## src/rtl/rv64g_l1_refill_sequencer.sv

```systemverilog
// Refill write sequencer for one L1 SRAM bank: takes a fill command plus WORDS_PER_LINE beats,
// writes the data words through a req/gnt bank port, then commits tag+state in one tag-write cycle.
module rv64g_l1_refill_sequencer #(
  parameter int INDEX_W        = 5,
  parameter int TAG_W          = 53,
  parameter int WORDS_PER_LINE = 8
) (
  input  logic               clk_i,
  input  logic               rst_i,
  input  logic               fill_valid_i,
  output logic               fill_ready_o,
  input  logic [INDEX_W-1:0] fill_index_i,
  input  logic [2:0]         fill_way_i,
  input  logic [TAG_W-1:0]   fill_tag_i,
  input  logic [1:0]         fill_state_i,
  input  logic               beat_valid_i,
  output logic               beat_ready_o,
  input  logic [63:0]        beat_data_i,
  input  logic               beat_denied_i,
  output logic               bank_req_o,
  input  logic               bank_gnt_i,
  output logic               bank_we_o,
  output logic               bank_tag_we_o,
  output logic [INDEX_W-1:0] bank_index_o,
  output logic [2:0]         bank_word_o,
  output logic [2:0]         bank_way_o,
  output logic [7:0]         bank_be_o,
  output logic [63:0]        bank_wdata_o,
  output logic [TAG_W-1:0]   bank_tag_o,
  output logic [1:0]         bank_state_o,
  output logic               busy_o,
  output logic               done_o,
  output logic               done_err_o
);
  localparam int CNT_W = $clog2(WORDS_PER_LINE);
  localparam logic [CNT_W-1:0] LAST_WORD = CNT_W'(WORDS_PER_LINE - 1);
  localparam logic [1:0] MESI_N = 2'b00;

  typedef enum logic [1:0] {IDLE, FILL, COMMIT} state_t;

  state_t             state_q, state_d;
  logic [CNT_W-1:0]   word_cnt_q;
  logic               buf_vld_q;
  logic [63:0]        buf_dat_q;
  logic               err_q;
  logic [INDEX_W-1:0] index_q;
  logic [2:0]         way_q;
  logic [TAG_W-1:0]   tag_q;
  logic [1:0]         mstate_q;
  logic               done_q, done_err_q;

  logic fill_fire, beat_fire, wr_fire, tag_fire, last_word;

  assign wr_fire   = (state_q == FILL) && buf_vld_q && bank_gnt_i;
  assign tag_fire  = (state_q == COMMIT) && bank_gnt_i;
  assign last_word = (word_cnt_q == LAST_WORD);
  assign fill_fire = fill_valid_i && fill_ready_o;
  assign beat_fire = beat_valid_i && beat_ready_o;

  always_ff @(posedge clk_i) begin
    if (rst_i) state_q <= IDLE;
    else       state_q <= state_d;
  end

  always_comb begin
    state_d = state_q;
    case (state_q)
      IDLE:    if (fill_fire) state_d = FILL;
      FILL:    if (wr_fire && last_word) state_d = COMMIT;
      COMMIT:  if (bank_gnt_i) state_d = IDLE;
      default: state_d = IDLE;
    endcase
  end

  // done_q blocks fill_ready so a new command lands no earlier than the cycle after done_o.
  always_comb begin
    fill_ready_o  = 1'b0;
    beat_ready_o  = 1'b0;
    bank_req_o    = 1'b0;
    bank_we_o     = 1'b0;
    bank_tag_we_o = 1'b0;
    bank_be_o     = 8'h00;
    case (state_q)
      IDLE: fill_ready_o = !done_q;
      FILL: begin
        // The buffered beat is always word word_cnt_q, so a full buffer on the last word means
        // every beat of the line has already been taken.
        beat_ready_o = !buf_vld_q || (wr_fire && !last_word);
        bank_req_o   = buf_vld_q;
        bank_we_o    = buf_vld_q;
        bank_be_o    = buf_vld_q ? 8'hFF : 8'h00;
      end
      COMMIT: begin
        bank_req_o    = 1'b1;
        bank_tag_we_o = 1'b1;
      end
      default: ;
    endcase
  end

  assign busy_o       = (state_q != IDLE);
  assign bank_index_o = index_q;
  assign bank_way_o   = way_q;
  assign bank_word_o  = 3'(word_cnt_q);
  assign bank_wdata_o = buf_dat_q;
  assign bank_tag_o   = tag_q;
  assign bank_state_o = err_q ? MESI_N : mstate_q;
  assign done_o       = done_q;
  assign done_err_o   = done_err_q;

  always_ff @(posedge clk_i) begin
    if (rst_i) begin
      word_cnt_q <= '0;
      buf_vld_q  <= 1'b0;
      buf_dat_q  <= '0;
      err_q      <= 1'b0;
      index_q    <= '0;
      way_q      <= '0;
      tag_q      <= '0;
      mstate_q   <= '0;
      done_q     <= 1'b0;
      done_err_q <= 1'b0;
    end else begin
      done_q     <= tag_fire;
      done_err_q <= tag_fire && err_q;
      if (fill_fire) begin
        index_q    <= fill_index_i;
        way_q      <= fill_way_i;
        tag_q      <= fill_tag_i;
        mstate_q   <= fill_state_i;
        err_q      <= 1'b0;
        word_cnt_q <= '0;
        buf_vld_q  <= 1'b0;
      end
      if (wr_fire) word_cnt_q <= word_cnt_q + CNT_W'(1);
      if (beat_fire) begin
        buf_vld_q <= 1'b1;
        buf_dat_q <= beat_data_i;
        err_q     <= err_q || beat_denied_i;
      end else if (wr_fire) begin
        buf_vld_q <= 1'b0;
      end
    end
  end
endmodule

```

## config.mk

```make
export PLATFORM = ihp-sg13g2
export DESIGN_NAME = rv64g_l1_refill_sequencer
export DESIGN_NICKNAME = d
export VERILOG_FILES = /design/src/rtl/rv64g_l1_refill_sequencer.sv
export SDC_FILE = /design/constraint.sdc
export NUM_CORES = 1
export LEC_CHECK = 0
export BUFFER_PORTS_ARGS = -buffer_cell sg13g2_buf_2
export CORE_AREA = 20 20 203 206
export CTS_CLUSTER_SIZE = 5
export DETAILED_ROUTE_END_ITERATION = 12
export DIE_AREA = 0 0 223 226
export MAX_ROUTING_LAYER = Metal4
export PLACE_DENSITY = 0.72
export SYNTH_ARGS = -nofsm -noshare
export SYNTH_HDL_FRONTEND = slang
export SYNTH_SLANG_ARGS = --single-unit
```

## constraint.sdc

```tcl
create_clock -name clk_i -period 1.17 [get_ports clk_i]
set_clock_uncertainty 0.05 [all_clocks]
set_input_delay 0.234 -clock clk_i [delete_from_list [all_inputs] [get_ports clk_i]]
set_output_delay 0.234 -clock clk_i [all_outputs]
set_load 0.005 [all_outputs]
```

==> results of run 1 <==
-- power breakdown --
group / total, W / internal, W / switching, W
Combinational: 0.00127 / 0.000721 / 0.000551
Sequential: 0.00664 / 0.00656 / 0.0000793
Clock: 0.00578 / 0.00407 / 0.00172
-- registers in the layout (all words and copies together), names as in the netlist --
name          flops
bank_wdata_o     64
bank_tag_o       53
bank_index_o      5
bank_way_o        3
bank_word_o       3
mstate_q          2
state_q           2
buf_vld_q         1
done_err_o        1
done_o            1
err_q             1
-- placed cells by master (no fill, tap or decap), types with 2 or more instances in the layout --
master and instances:
buf_1 51, buf_8 62, nand4_1 2, nand2_2 63
and2_2 2, dfrbpq_1 134, inv_1 9, nor2b_1 6
and3_1 2, a21oi_2 56, and2_1 4, dlygate4sd3_1 125
buf_2 293, nand2_1 193, o21ai_1 4, nand3_1 5
nor2_1 5, dfrbpq_2 2, buf_16 19, tiehi 136
nand2b_1 3, buf_4 13, nor2b_2 3, a21oi_1 76
-- logic make-up after synthesis --
group	after synthesis	share of synthesized area
AO/OA/AOI/OAI	137	0.131
buffers and inverters	57	0.0826
flip-flops	136	0.577
other	1	0.000628
AND/OR/NAND/NOR	292	0.209
-- how the worst min path moves through the flow --
stage	startpoint	endpoint	slack, ns
finish	beat_data_i[5]	bank_wdata_o[5]$_SDFFE_PP0P_	0.03
floorplan	mstate_q[0]$_SDFFE_PP0P_	mstate_q[0]$_SDFFE_PP0P_	0.23
detailed placement	bank_tag_o[48]$_SDFFE_PP0P_	bank_tag_o[48]$_SDFFE_PP0P_	0.24
global route	beat_data_i[5]	bank_wdata_o[5]$_SDFFE_PP0P_	0.02
CTS	fill_tag_i[28]	bank_tag_o[28]$_SDFFE_PP0P_	0.0002
global placement	bank_tag_o[49]$_SDFFE_PP0P_	bank_tag_o[49]$_SDFFE_PP0P_	0.23
-- per-stage QoR --
step                setup slack (ns)  hold slack (ns)  cells  TNS, ns
floorplan                      0.105            0.226    758        0
global placement             -0.0153            0.233   1077   -0.178
detailed placement           -0.0467            0.239   1077    -1.01
CTS                           -0.172         0.000211   1265    -2.15
global route                  -0.230           0.0151   1274    -8.83
finish                        -0.162           0.0267   1274    -2.13
-- layer usage --
layer,up-vias,GRT usage,wire length [um]
Metal1,3288,-,-
Metal2,2900,0.217,18300
Metal3,155,0.137,14900
Metal4,0,0.00129,966
Metal5,-,-,0
-- cell type report --
| type | instances | area [um2] |
|---|---|---|
| Clock buffer | 49 | 1500 |
| Sequential cell | 136 | 6670 |
| Clock inverter | 8 | 43.5 |
| Multi-Input combinational cell | 429 | 3990 |
| Inverter | 2 | 12.7 |
| Timing Repair Buffer | 514 | 6080 |
| Tie cell | 136 | 987 |
| Fill cell | 1666 | 13800 |
-- what timing repair did --
action,in CTS,in global routing
setup buffers,9,7
endpoints found under the setup margin,64,132
endpoints found under the hold margin,123,2
hold buffers,123,2
pin swaps,6,3
resized for setup,23,49
-- critical path, cell delays in order, from the launching register on --
cell and delay (ns):
dfrbpq_2 0.18, nor2b_2 0.11, buf_2 0.09, and2_2 0.12
buf_8 0.09, buf_2 0.08
==> reports/qor.csv, run 1 <==
metric,value,unit
"top cells by count, synth","nand2_1 (197), dfrbpq_1 (136), a21oi_1 (82)",
routed len/inst,26.8,um
# Taps,0,
Hold Crit Class,in -> reg,
number of global-route vias before repair,6611,
FF-to-FF path depth,8,
initial core utilization,0.349,
top post-synthesis cells by area,"dfrbpq_1 (58%), nand2_1 (12%), a21oi_1 (6.4%), a21oi_2 (6.3%), nand2_2 (5.6%)",
share of Yosys cell area claimed by the top area cell type,0.577,
dpl cell area,15200,um2
PortBufs,278,
power per cell area,710,nW/um2
final period utilization,1.14,
Critical Path End,bank_be_o[6],
die height,226,um
via/cell ratio,4.98,
Hold Path Stages,3,
Num Clock Sinks,136,
violated checks,"max-fanout violations, negative setup slack",
Worst-path clk slew,0.03,ns
final hold violations,0,
Design Power,0.0137,W
leading area contributor after synthesis,dfrbpq_1,
flop-to-flop setup slack,-0.03,ns
initial antenna violation count,0,
RD Place Congestion,0.751,
slew margin rel.,0.907,
sequential fraction of the synthesis area,0.577,
yosys warns,1,
Netlist Area Pre-Place,11600,um2
final WL,34.2,mm
post-route cell area,19300,um2
fin nets,1401,
Crit. Startpoint,state_q[0]$_SDFFE_PP0P_,
worst reg2reg startpoint,state_q[0]$_SDFFE_PP0P_,
status,"complete, but fails checks",
DR pass1 iterations,5,
DR iter-0 viols,294,
Skew-Pair Late Insertion Delay,0.37,ns
Final Setup Violations,34,
Diodes inserted,0,
total die area,50400,um2
Syn Inst Count,623,
crit path DAT,1.05,ns
Synth cell types,25,
CTS tree,built,
Worst Setup End Kind,primary output,
via count,6343,
post-layout min period,1.33,ns
largest net degree at the start of global routing,17,
post-detail-place hpwl,24.3,mm
pins over their fanout limit,1,
Core ar.,33100,um2
Crit Reg-Reg Endpoint,bank_wdata_o[34]$_SDFFE_PP0P_,
antenna-violating nets left,0,
worst-case clock buffer depth,3,
max-slew violations,0,
#FFs+latches synth,136,
row count,48,
slack of the critical path,-0.162,ns
# DRC,0,
Syn-to-layout area delta,66.9,%
die width,223,um
maxcap violations,0,
clock root cell,buf_8,
Max Freq,0.751,GHz
first-pass GRT wire length,49.7,mm
Overflow after GRT,0,
Worst EP required,0.89,ns
crit path max fanout,8,
CTS Buf Count,49,
CTS H-Tree Depth,5,
IO Count,279,
layout cell share with drive strength beyond 1,0.404,
VDD IR max,17.0,mV
worst slew pin tran,0.233,ns
final core utilization,0.583,
leakage power total,1050,nW
Setup CP Type,reg -> out,
GRT Overall Usage,0.120,
RSZ-0062 raised after global routing,yes,
Critical Path Start Type,flip-flop,
"Avg Cell Area, Syn",18.5,um2
most common cell in the netlist,nand2_1,
ys flop type,dfrbpq_1,
No activity file was read; power rests on OpenSTA's default activity.
==> run 2, diff against run 1 <==
--- a/config.mk
+++ b/config.mk
@@ -10,8 +10,10 @@
 export CTS_CLUSTER_SIZE = 5
 export DETAILED_ROUTE_END_ITERATION = 12
 export DIE_AREA = 0 0 223 226
+export GPL_TIMING_DRIVEN = 0
 export MAX_ROUTING_LAYER = Metal4
 export PLACE_DENSITY = 0.72
+export RECOVER_POWER = 25
 export SYNTH_ARGS = -nofsm -noshare
 export SYNTH_HDL_FRONTEND = slang
 export SYNTH_SLANG_ARGS = --single-unit
==> reports/qor.csv, run 2 (synthesized netlist as in run 1, its figures left out) <==
metric,value,unit,change
layout cell share with drive strength beyond 1,0.520,,+0.116
maxcap violations,0,,unchanged
number of flip-flops under the largest register name,64,,unchanged
die width,223,um,unchanged
status,"complete, but fails checks",,
final period utilization,1.12,,-0.0171
Syn-to-layout area delta,86.0,%,
number of global-route vias before repair,6785,,+2.6%
initial antenna violation count,0,,unchanged
worst-case clock buffer depth,3,,unchanged
Worst EP required,0.89,ns,about the same
die height,226,um,unchanged
worst hold slack,0.0227,ns,-0.00404 ns
RSZ-0062 raised after global routing,yes,,
post-detail-place hpwl,24.7,mm,+1.9%
Crit Reg-Reg Endpoint,bank_wdata_o[29]$_SDFFE_PP0P_,,
RD Place Congestion,0.731,,-2.6%
# DRC,0,,unchanged
initial core utilization,0.349,,unchanged
"commonest non-fill, non-tap cell in the layout",buf_2,,
leakage power total,975,nW,-7.4%
Worst-path clk slew,0.03,ns,about the same
WHS Endpoint,err_q$_SDFFE_PP0P_,,
final hold violations,0,,unchanged
most frequent cells in the layout,"buf_2 (256), nand2_2 (173), tiehi (136)",,
worst slew pin tran,0.308,ns,+0.0748 ns
pre-CTS setup slack,-0.778,ns,-0.732 ns
CTS Buf Count,49,,unchanged
Diodes inserted,0,,unchanged
dpl cell area,15400,um2,+1.3%
Skew-Pair Late Insertion Delay,0.37,ns,about the same
largest net degree at the start of global routing,17,,unchanged
Hold Path Stages,3,,unchanged
violated checks,"max-fanout violations, negative setup slack",,
row count,48,,unchanged
pins over their fanout limit,1,,unchanged
Overflow after GRT,0,,unchanged
FF-to-FF path depth,11,,+3
Setup CP Type,reg -> out,,
crit path DAT,1.03,ns,-0.02 ns
flop-to-flop setup slack,-0.08,ns,-0.05 ns
slack of the critical path,-0.142,ns,+0.0201 ns
crit path max fanout,8,,unchanged
# Taps,0,,unchanged
fillers,1490,,-11%
slew margin rel.,0.877,,-0.0298
Max Freq,0.762,GHz,+1.5%
Multi-input gate area,4720,um2,+18%
Hold Crit Class,in -> reg,,
GRT Overall Usage,0.128,,+0.00831
total die area,50400,um2,unchanged
routed len/inst,30.2,um,+13%
CTS H-Tree Depth,5,,unchanged
first-pass GRT wire length,52.1,mm,+4.9%
via/cell ratio,5.09,,+2.3%
PortBufs,277,,-0.36%
DR iter-0 viols,313,,+6.5%
Core ar.,33100,um2,unchanged
antenna-violating nets left,0,,unchanged
post-route cell area,21500,um2,+11%
register area,6670,um2,+0.11%
fin nets,1426,,+1.8%
Critical Path Start Type,flip-flop,,
post-layout min period,1.31,ns,-0.0201 ns
VDD IR max,12.3,mV,-27%
CTS tree,built,,
via count,6615,,+4.3%
worst reg2reg startpoint,state_q[0]$_SDFFE_PP0P_,,
clock root cell,buf_8,,
IO Count,279,,unchanged
Final Setup Violations,116,,+240%
Setup TNS,-6.00,ns,-3.87 ns
Num Clock Sinks,136,,unchanged
power per cell area,660,nW/um2,-7.1%
Worst Setup End Kind,primary output,,
DR pass1 iterations,4,,-1
hold_sp,beat_denied_i,,
max-slew violations,0,,unchanged
final WL,39.3,mm,+15%
==> run 2: layer usage <==
layer   vias up  wire length, um  global-route usage
Metal1     3347                -                   -
Metal5        -                0                   -
Metal3      171            16000               0.140
Metal2     3097            21800               0.240
Metal4        0             1500            0.000947
==> run 2: worst max path at each step <==
stage,cells after the start,end,start
floorplan,8,bank_wdata_o[16]$_SDFFE_PP0P_,bank_word_o[0]$_SDFFE_PP0P_
global placement,4,bank_index_o[2]$_SDFFE_PP0P_,rst_i
detailed placement,10,bank_wdata_o[62]$_SDFFE_PP0P_,bank_word_o[0]$_SDFFE_PP0P_
CTS,5,bank_be_o[3],state_q[0]$_SDFFE_PP0P_
global route,5,bank_be_o[1],state_q[0]$_SDFFE_PP0P_
finish,5,bank_be_o[0],state_q[0]$_SDFFE_PP0P_
==> run 2: report_power, final <==
group	switching [W]	internal, W	total [W]
clock network	0.00175	0.00407	0.00582
logic	0.000720	0.000995	0.00172
registers	0.0000847	0.00656	0.00664
total	0.00256	0.0116	0.0142
==> run 2: per-stage QoR <==
step	instances	total power [W]	utilization
floorplan	758	0.00713	-
global placement	1035	0.00756	0.455
detailed placement	1079	0.00762	0.464
CTS	1281	0.0139	0.608
global route	1299	0.0146	0.649
finish	1299	0.0142	0.649
==> run 2: critical path: stages, from the launching register on <==
cell and delay (ns):
dfrbpq_2 0.18, nor2b_2 0.11, and2_2 0.14, buf_8 0.09, buf_1 0.07, buf_2 0.08
==> run 2: final cells by class <==
cell class,count,area share
Buffer,52,0.0575
Clock buffer,49,0.0700
Clock inverter,8,0.00203
Inverter,2,0.000591
Multi-Input combinational cell,429,0.220
Sequential cell,136,0.311
Tie cell,136,0.0459
Timing Repair Buffer,487,0.294
==> run 2: repair_timing <==
item	CTS	global route
setup buffers	22	20
hold endpoints to repair	124	2
pin swaps	69	94
gates resized for setup	157	198
setup endpoints to repair	142	130
hold buffers	124	2
